[src/rtl/vec_wb_arbiter.sv]
// Vector writeback stage: round-robin merge of ALU and load results into an
// in-order FIFO that drains one register-file write per cycle, plus a pending-write scoreboard.
module vec_wb_arbiter #(
   parameter int WIDTH = 32,
   parameter int DEPTH = 4
) (
   input  logic                     clk,
   input  logic                     rst,
   input  logic                     alu_valid,
   output logic                     alu_ready,
   input  logic [2:0]               alu_addr,
   input  logic [WIDTH-1:0]         alu_data,
   input  logic                     mem_valid,
   output logic                     mem_ready,
   input  logic [2:0]               mem_addr,
   input  logic [WIDTH-1:0]         mem_data,
   input  logic                     alloc_valid,
   input  logic [2:0]               alloc_addr,
   input  logic                     wb_stall,
   output logic [7:0]               pending,
   output logic [$clog2(DEPTH):0]   count,
   output logic                     rf_we,
   output logic [2:0]               rf_wr_addr,
   output logic [WIDTH-1:0]         rf_wr_data
);

   localparam int AW = $clog2(DEPTH);
   localparam int CW = AW + 1;
   localparam logic [CW-1:0] FULL_CNT = CW'(DEPTH);

   typedef enum logic {GRANT_ALU = 1'b0, GRANT_MEM = 1'b1} grant_t;

   grant_t           last_grant;
   logic [AW-1:0]    wr_ptr, rd_ptr;
   logic [2:0]       addr_q [DEPTH];
   logic [WIDTH-1:0] data_q [DEPTH];

   logic             full, conflict, alu_acc, mem_acc, accept, drain;
   logic [2:0]       in_addr;
   logic [WIDTH-1:0] in_data;
   logic [7:0]       pending_n;

   // Readies look only at occupancy before this edge's drain, so a full FIFO
   // never takes a new entry even in the cycle it frees a slot.
   assign full      = (count == FULL_CNT);
   assign conflict  = alu_valid && mem_valid;
   assign alu_ready = !rst && !full && !(conflict && last_grant == GRANT_ALU);
   assign mem_ready = !rst && !full && !(conflict && last_grant == GRANT_MEM);
   assign alu_acc   = alu_valid && alu_ready;
   assign mem_acc   = mem_valid && mem_ready;
   assign accept    = alu_acc || mem_acc;
   assign in_addr   = mem_acc ? mem_addr : alu_addr;
   assign in_data   = mem_acc ? mem_data : alu_data;

   assign rf_we      = !rst && (count != '0) && !wb_stall;
   assign drain      = rf_we;
   assign rf_wr_addr = (count != '0) ? addr_q[rd_ptr] : 3'd0;
   assign rf_wr_data = (count != '0) ? data_q[rd_ptr] : '0;

   // Alloc is applied after the drain clear so a same-address collision ends set.
   always_comb begin
      // NOTE: assign a default before any conditional update; a path that leaves
      // pending_n unassigned would infer a latch.
      pending_n = pending;
      if (drain)
         pending_n[rf_wr_addr] = 1'b0;
      if (alloc_valid)
         pending_n[alloc_addr] = 1'b1;
   end

   // NOTE: FIFO storage is deliberately left out of reset; entries are only ever
   // read while count says they hold valid data, so resetting them buys nothing.
   always_ff @(posedge clk) begin
      if (accept) begin
         addr_q[wr_ptr] <= in_addr;
         data_q[wr_ptr] <= in_data;
      end
   end

   always_ff @(posedge clk or posedge rst) begin
      // NOTE: state registers use non-blocking assignments so every block sees
      // pre-edge values regardless of evaluation order.
      if (rst) begin
         count      <= '0;
         wr_ptr     <= '0;
         rd_ptr     <= '0;
         pending    <= '0;
         last_grant <= GRANT_ALU;
      end else begin
         count   <= count + CW'(accept) - CW'(drain);
         pending <= pending_n;
         if (accept) begin
            wr_ptr     <= wr_ptr + AW'(1);
            last_grant <= mem_acc ? GRANT_MEM : GRANT_ALU;
         end
         if (drain)
            rd_ptr <= rd_ptr + AW'(1);
      end
   end

endmodule

[config.mk]
export PLATFORM = asap7
export DESIGN_NAME = vec_wb_arbiter
export DESIGN_NICKNAME = d
export VERILOG_FILES = /design/src/rtl/vec_wb_arbiter.sv
export SDC_FILE = /design/constraint.sdc
export NUM_CORES = 1
export LEC_CHECK = 0
export ABC_CLOCK_PERIOD_IN_PS = 610
export BUFFER_PORTS_ARGS = -buffer_cell BUFx2_ASAP7_75t_R
export CORE_AREA = 2.5 2.5 22.7 22.9
export CORNER = WC
export DETAILED_ROUTE_END_ITERATION = 6
export DIE_AREA = 0 0 25.2 25.4
export PLACE_DENSITY_LB_ADDON = 0.05
export SYNTH_ARGS = -nofsm -noshare
export SYNTH_HDL_FRONTEND = slang
export SYNTH_SLANG_ARGS = --single-unit
[constraint.sdc]
# times in ps, capacitances in fF
create_clock -name clk -period 610 [get_ports clk]
set_input_delay 61 -clock clk [delete_from_list [all_inputs] [get_ports clk]]
set_output_delay 61 -clock clk [all_outputs]
set_load 2 [all_outputs]
# Yosys cells after proc, flatten, opt, wreduce, memory -nomap -nowiden

Memory sizes are Yosys's and may differ from the RTL's.
Index checks and enable logic that the tools add are counted.
W data, S select, Z words.

Register bits after elaboration: 16
RAM bits: 140
Bits of input ports: 79
Memories: 2

Memory list:

| name   | words | bits a word | rd ports | clocked after Yosys merged registers in | write ports | RTL line | text |
|---|---|---|---|---|---|---|---|
| data_q | 4     | 32          | 1        | 0                                       | 1           | 36       | `logic [WIDTH-1:0] data_q [DEPTH];` |
| addr_q | 4     | 3           | 1        | 0                                       | 1           | 35       | `logic [2:0] addr_q [DEPTH];` |

Add/subtract/negate cells: 4
Order comparisons: 4
Equal/unequal tests: 1
Multiplexer cells: 13
Bitwise operators: 4
Reductions and logical operators: 19

Operators by type and width:

| kind                  | number |
|---|---|
| $mux W32              | 2 |
| $mux W8               | 2 |
| $logic_and A1 B1 Y1   | 12 |
| $and A8 B8 Y8         | 1 |
| $lt A3 B4 Y1 const B  | 2 |
| $not A8 Y8            | 1 |
| $or A8 B8 Y8          | 1 |
| $demux W1 S3          | 2 |
| $ge A3 B1 Y1 const B  | 2 |
| $mux W3               | 2 |
| $logic_not A1 Y1      | 5 |
| $mux W1               | 5 |
| $add A2 B1 Y2 const B | 2 |
| $add A3 B1 Y3         | 1 |
| $eq A3 B3 Y1 const B  | 1 |
| $reduce_bool A3 Y1    | 1 |
| $sub A3 B1 Y3         | 1 |
| $logic_or A1 B1 Y1    | 1 |
| $not A1 Y1            | 1 |

# Longest topological paths before layout

Gate-level depths: netlist of run 1.

Depth in word-level cells: 11
Gate-level depth with buffers: 8
Gate-level depth less buffers: 7

# Least setup slack after synthesis of run 1

Ideal clock, no wire load.

Kind: reg2reg
Start: register count[1]
End: register count[2]
Library setup time: 34.6 ps
Arrival time: 454.9 ps
Path slack: 120.5 ps
Stages on the path, launching flop included: 9
Buffers on the path: 1
Period minus slack after synthesis: 489.5 ps
Cells stage by stage: DFFASRHQNx1 -> AND2x4 -> AO221x1 -> BUFx6f -> XNOR2x2 -> NOR2x1 -> FAx1 -> XNOR2x2 -> XNOR2x2

Cells in the longest elaborated chain, start to end: 8

RTL lines:

| what                                          | RTL line | text |
|---|---|---|
| start, declared                               | 21       | `output logic [$clog2(DEPTH):0] count,` |
| start signal, assigned                        | 90       | `count <= count + CW'(accept) - CW'(drain);` |
| $eq A3 B3 Y1                                  | 45       | `assign full = (count == FULL_CNT);` |
| $logic_not A1 Y1                              | 47, 48   |  |
| $logic_and A1 B1 Y1                           | 47, 48   |  |
| $logic_and A1 B1 Y1, on equally long branches | 47, 48   |  |
| $logic_and A1 B1 Y1, on equally long branches | 49, 50   |  |
| $logic_or A1 B1 Y1                            | 51       | `assign accept = alu_acc \|\| mem_acc;` |
| $add A3 B1 Y3                                 | 90       |  |
| $sub A3 B1 Y3 (*)                             | 90       |  |

Mark *: on every way between the ends. The rest lies on a longest branch, timed or not.
A chain may end at the register's enable or synchronous reset.

# Worst setup path in the final report of run 1

Start: register rd_ptr[0]
End: output rf_wr_data[6]

Cells in the longest elaborated chain, start to end: 2

RTL lines:

| what                   | RTL line | text |
|---|---|---|
| start, declared        | 34       | `logic [AW-1:0] wr_ptr, rd_ptr;` |
| start signal, assigned | 97       | `rd_ptr <= rd_ptr + AW'(1);` |
| $mem_v2 Z4 W32         | --       |  |
| $mux W32               | 58       | `assign rf_wr_data = (count != '0) ? data_q[rd_ptr] : '0;` |
| end, declared          | 24       | `output logic [WIDTH-1:0] rf_wr_data` |

No other way between the ends.

==> results of run 1 <==
-- metrics by stage --
step                      utilization, %  setup slack (ps)  power [mW]  hold slack, ps
after floorplan                        -               120        1.18            67.1
after global placement              30.8              98.5        1.29            82.1
after detailed placement            30.8              97.5        1.29            82.7
after CTS                           32.3              5.95        1.51          0.0642
after global routing                32.4             0.102        1.56            1.20
final                               32.4              34.7        1.48            10.7
-- final cells by class --
class | count | area [um2] | share of cell area (%)
clock buffer | 27 | 4.53 | 3.48
multi-input combinational | 582 | 56.7 | 43.6
clock inverter | 5 | 0.365 | 0.280
tie | 16 | 0.700 | 0.537
inverter | 93 | 4.14 | 3.18
timing repair buffer | 165 | 12.5 | 9.63
sequential | 156 | 46.9 | 36.0
tap | 148 | 4.32 | 3.31
-- cell usage in the layout, fill, tap and decap left out, types with 6 or more instances in the layout --
cell         netlist  layout
OA211x2           70      70
DFFHQNx1         140     140
BUFx2             35     156
AND3x1            36      36
DFFASRHQNx1       16      16
TIEHIx1            1      16
BUFx10             0      18
INVx1             91      90
OR3x1              8       8
INVx3              1       7
XNOR2x2            6       6
OA21x2           176     176
NOR2x1             6       6
NAND2x1          216     216
AO21x1            36      36
BUFx4f             4       6
-- critical path, stage by stage (launching register included) --
cell and delay, ps:
DFFASRHQNx1 88, BUFx3 58, BUFx4f 78, NAND2x1 22, OA211x2 57, OA21x2 38
BUFx2 34
-- path summary, 6_finish.rpt --
path	from	end	slack (ps)	cells past startpoint
max reg2reg	count[1]	count[2]	101	7
min reg2reg	pending[0]	pending[0]	81	1
max in group asynchronous	rst	rd_ptr[0]	529	3
min	alu_addr[2]	addr_q[1][2]	11	3
max	rd_ptr[0]	rf_wr_data[6]	35	6
min in group asynchronous	rst	count[1]	25	3
-- per-layer routing --
metal	wire length, um	GRT usage [%]
M6	0	0
M4	211	2.59
M3	1220	9.35
M7	0	0
M5	124	1.80
M2	1310	12.6
-- cell families after synthesis --
logic type	share of synthesized area (%)
compound gates	26.2
xor+xnor	0.960
fa+ha+maj	0.175
buf+inv	11.3
flops	40.1
other cells	0.0374
simple gates	21.2
-- registers in the layout, summed over array words and instances, names as in the netlist --
signal and flops:
data_q 128, addr_q 12, pending 8, count 3, rd_ptr 2, wr_ptr 2, last_grant 1
-- repair_timing --
| item | CTS | global route |
|---|---|---|
| hold buffers | 15 | 3 |
| endpoints found under the setup margin | 3 | 36 |
| resized for setup | 1 | 10 |
| hold endpoints to repair | 25 | 5 |
-- power by group --
| group | internal [mW] | switching, mW | total, mW |
|---|---|---|---|
| Sequential | 0.449 | 0.0825 | 0.532 |
| Clock | 0.118 | 0.0901 | 0.208 |
| Combinational | 0.407 | 0.332 | 0.739 |
==> impl_metrics.toml, run 1 <==
[drt]
vias = 7915
drt_pre_antenna_iters = 4
via_per_inst = 6.64
wirelength_mm = 2.86
drt-initial-drc-count = 92
ant_nets = 0
post_drt_wl_per_cell_um = 2.40
drc = 0

[setup_path]
crit_path_end_kind = "output port"
crit_fanout = 32
worstPathArrival_ps = 514
crit_type = "flip-flop to output port"
start_kind = "flip-flop"
worstPathRequired_ps = 549

[placement]
dpl_cell_area_um2 = 124
placed_cells = 1142
dp_hpwl_mm = 1.85
io_buffers = 127
place_congestion = 0.501

[clock_tree]
clkSinkCount = 156
clkSlewWorstSetupHoldPaths_ps = 24
clockRootBuffer = "BUFx4"
cts_tree = "built"
htreeDepth = 4
clkLatencyLatePin_ps = 129
cts_setup_buffers = 0
cts_buffers = 17
cts_buffer_depth = 2

[power_and_ir_drop]
leakagePower_nw = 1390
p_per_area_mw_per_mm2 = 11400
peakVddDrop_v = 0.00221

[layout]
final_cells = 1192
nets = 1111
area_growth_pct = 11.4
insertedDiodeCount = 0
drive_gt1_share_pct = 44.3
num-fill-cells = 2022
final_area_um2 = 130

[yosys]
async_flop_share_pct = 10.3
netlist_instances = 906
yosysWarnings = 1
avgSynthCellArea_um2 = 0.129
synth_largest_area_cell = "DFFHQNx1"
ys_top_cells_by_area = "DFFHQNx1 (35%), NAND2x1 (16%), OA21x2 (15%)"
yosys-top-cells-count = "NAND2x1 (216), OA21x2 (176), DFFHQNx1 (140)"
ys_ff_latch = 156
synth-main-ff-cell = "DFFHQNx1"
seq_area_frac_synth_pct = 40.1
netlist_area_um2 = 117
synth_cell_types = 32
synth_top_area_share_pct = 34.9
yosysMostFrequentCell = "NAND2x1"

[outcome]
status = "finished, final reports clean"

[floorplanning]
die-area_um2 = 640
io_pins = 128
dieWidth_um = 25.2
initial_core_util_pct = 29.0
die_y_um = 25.4
core_um2 = 402
fp-row-count = 74

[timing]
final_max_slew_viol_count = 0
max_freq_mhz = 1740
finalSetupViolations = 0
tightest_slew_ps = 223
slew_headroom_pct = 30.3
fin_crit_ps = 575
hold_viol_final = 0
fin_setup_tns_ps = 0
worst_clock_skew_ps = 8.74
grt_setup_unrepaired = "no"
fin_crit_sh_pct = 94.3

[grt]
grt_pass1_wl_mm = 4.22
grt_use_total_pct = 5.37
grt_overflow = 0
grt_pass1_vias = 7060
grt_max_degree = 59

[hold_path]
hp-class = "input pin to flip-flop"

[run]
drv_cap = 0
Power figures use the tool's default switching activity.
==> run 2, diff against run 1 <==
--- a/config.mk
+++ b/config.mk
@@ -7,11 +7,11 @@
 export LEC_CHECK = 0
 export ABC_CLOCK_PERIOD_IN_PS = 610
 export BUFFER_PORTS_ARGS = -buffer_cell BUFx2_ASAP7_75t_R
-export CORE_AREA = 2.5 2.5 22.7 22.9
+export CORE_AREA = 2.5 2.5 17.2 17.4
 export CORNER = WC
 export DETAILED_ROUTE_END_ITERATION = 6
-export DIE_AREA = 0 0 25.2 25.4
-export PLACE_DENSITY_LB_ADDON = 0.05
+export DIE_AREA = 0 0 19.7 19.9
+export PLACE_DENSITY = 0.86
 export SYNTH_ARGS = -nofsm -noshare
 export SYNTH_HDL_FRONTEND = slang
 export SYNTH_SLANG_ARGS = --single-unit
==> run 2 against run 1 <==
  * Cell area shrank 1.2%
  * Total power up 0.34%
  * Clock-buffer cell count is 2 higher
  * Hold slack worse by 4.6 ps
  * Utilization grew 28 points
  * Routed wire length shrank 18%
  * Combinational power shrank 0.5%
  * Fmax down 2.7%
  * Cell count decreased by 4.4%
  * Sequential share of layout area up 0.45 points
  * Sequential power is essentially flat
  * Die area shrank 39%
  * Critical path type unchanged
  * Critical endpoint is now rf_wr_data[17]
  * Largest cell class unchanged
==> impl_metrics.toml, run 2 (same netlist as run 1, synthesis figures left out) <==
[outcome]
status = "finished, final reports clean"

[setup_path]
worstPathArrival_ps = 530
r2r-start = "count[1]"
r2r-end = "addr_q[0][2]"
crit_fanout = 54
crit_type = "flip-flop to output port"
r2r_cells = 6
cpPeakStageDelay_ps = 94
crit_path_end_kind = "output port"
worstPathRequired_ps = 549
cpMaxStageDelayCell = "DFFASRHQNx1"
start_kind = "flip-flop"
r2r_slack_ps = 80
path_cells = "BUFx6f > BUFx6f > NAND2x1 > OA211x2 > OA21x2 > BUFx2"
cpMostUsedCell = "BUFx6f"

[grt]
grt_max_degree = 72
grt_pass1_vias = 7189
grt_overflow = 0
grt_use_total_pct = 7.12
grt_pass1_wl_mm = 3.65

[timing]
max_freq_mhz = 1690
fin_setup_tns_ps = 0
final_max_slew_viol_count = 0
worst_clock_skew_ps = 8.48
tightest_slew_ps = 234
grt_setup_unrepaired = "no"
finalSetupViolations = 0
slew_headroom_pct = 26.7
hold_viol_final = 0
fin_crit_ps = 591
fin_crit_sh_pct = 97.0

[layout]
insertedDiodeCount = 0
regMostFlops = "data_q"
final_cells = 1140
top_regs = "data_q: 128 flops, addr_q: 12 flops, pending: 8 flops"
largest_reg_flops = 128
nets = 1099
layout_commonest_cell = "NAND2x1"
drive_gt1_share_pct = 43.6
final_cell_mix = "NAND2x1 (216), OA21x2 (176), BUFx2 (145), DFFHQNx1 (140), INVx1 (90)"
final_area_um2 = 129
area_growth_pct = 10.0
num-fill-cells = 1068

[placement]
io_buffers = 127
dpl_cell_area_um2 = 123
place_congestion = 0.522
placed_cells = 1098
dp_hpwl_mm = 1.57

[clock_tree]
clockRootBuffer = "BUFx4"
cts_setup_buffers = 0
cts_buffers = 17
cts_buffer_depth = 2
clkSinkCount = 156
htreeDepth = 4
clkLatencyLatePin_ps = 124
clkSlewWorstSetupHoldPaths_ps = 24
cts_tree = "built"

[floorplanning]
initial_core_util_pct = 54.8
die_y_um = 19.9
io_pins = 128
dieWidth_um = 19.7
die-area_um2 = 392
fp-row-count = 54
core_um2 = 213

[power_and_ir_drop]
leakagePower_nw = 1390
total_power_mw = 1.48
p_per_area_mw_per_mm2 = 11500
peakVddDrop_v = 0.00354

[drt]
wl_m4_um = 278
m3_length_mm = 1.07
drt_pre_antenna_iters = 4
post_drt_wl_per_cell_um = 2.05
drt-initial-drc-count = 176
wirelength_mm = 2.34
ant_nets = 0
via_per_inst = 7.04
wl_m2_um = 903
vias = 8028
drc = 0

[hold_path]
hold_end = "pending[0]"
holdPathStages = 4
hp-class = "input pin to flip-flop"
hp-start = "alloc_addr[2]"

[run]
drv_cap = 0
run 2: timing repair:
action                                  in CTS  in global routing
hold buffers                                10                  0
hold endpoints to repair                    23                  0
gates resized for setup                      1                  1
endpoints found under the setup margin       1                 15
run 2: worst max-delay path, delay by kind of cell, from the launching register on:
kind                   cells  cell delay, ps
buffers and inverters      3             147
and+or+nand+nor            1              26
AOI/OAI and AO/OA          2             100
DFF                        1              94
run 2: how the worst max path moves through the flow:
stage / cells after the start / start / to
5_1_grt: 6 / rd_ptr[0] / rf_wr_data[12]
6_report: 6 / rd_ptr[0] / rf_wr_data[17]
3_5_place_dp: 7 / count[1] / count[2]
4_1_cts: 6 / rd_ptr[0] / rf_wr_data[28]
2_1_floorplan: 8 / count[1] / count[2]
3_3_place_gp: 7 / count[1] / count[2]
run 2: report_power, final:
| group | switching, mW | internal (mW) |
|---|---|---|
| sequential | 0.0849 | 0.449 |
| clock | 0.0841 | 0.131 |
| combinational | 0.328 | 0.406 |
| total | 0.497 | 0.986 |
run 2: routing by layer:
metal  part of all wire [%]  vias up  global-route usage [%]
M7                        0        -                       0
M5                      3.8        0                    2.06
M1                        -     3203                       -
M2                       39     4264                    15.8
M6                        0        0                       0
M3                       46      481                    13.4
M4                       12       80                    3.50
run 2: through the flow:
stage | setup WS, ps | hold slack (ps) | utilization, %
finish | 18.6 | 6.08 | 60.3
global route | 0.975 | 1.17 | 60.3
CTS | 13.1 | 0.459 | 60.3
detailed placement | 89.8 | 82.8 | 57.4
global placement | 105 | 82.3 | 57.4
floorplan | 120 | 67.1 | -
run 2: final cells by class:
cell class                      instances  area, um2  share of cell area (%)
Timing Repair Buffer                  153       11.7                    9.11
Multi-Input combinational cell        582       56.7                    44.1
Inverter                               93       4.13                    3.21
Tie cell                               16      0.700                   0.544
Clock inverter                          3      0.248                   0.193
Clock buffer                           29       5.04                    3.92
Tap cell                              108       3.15                    2.45
Sequential cell                       156       46.9                    36.5
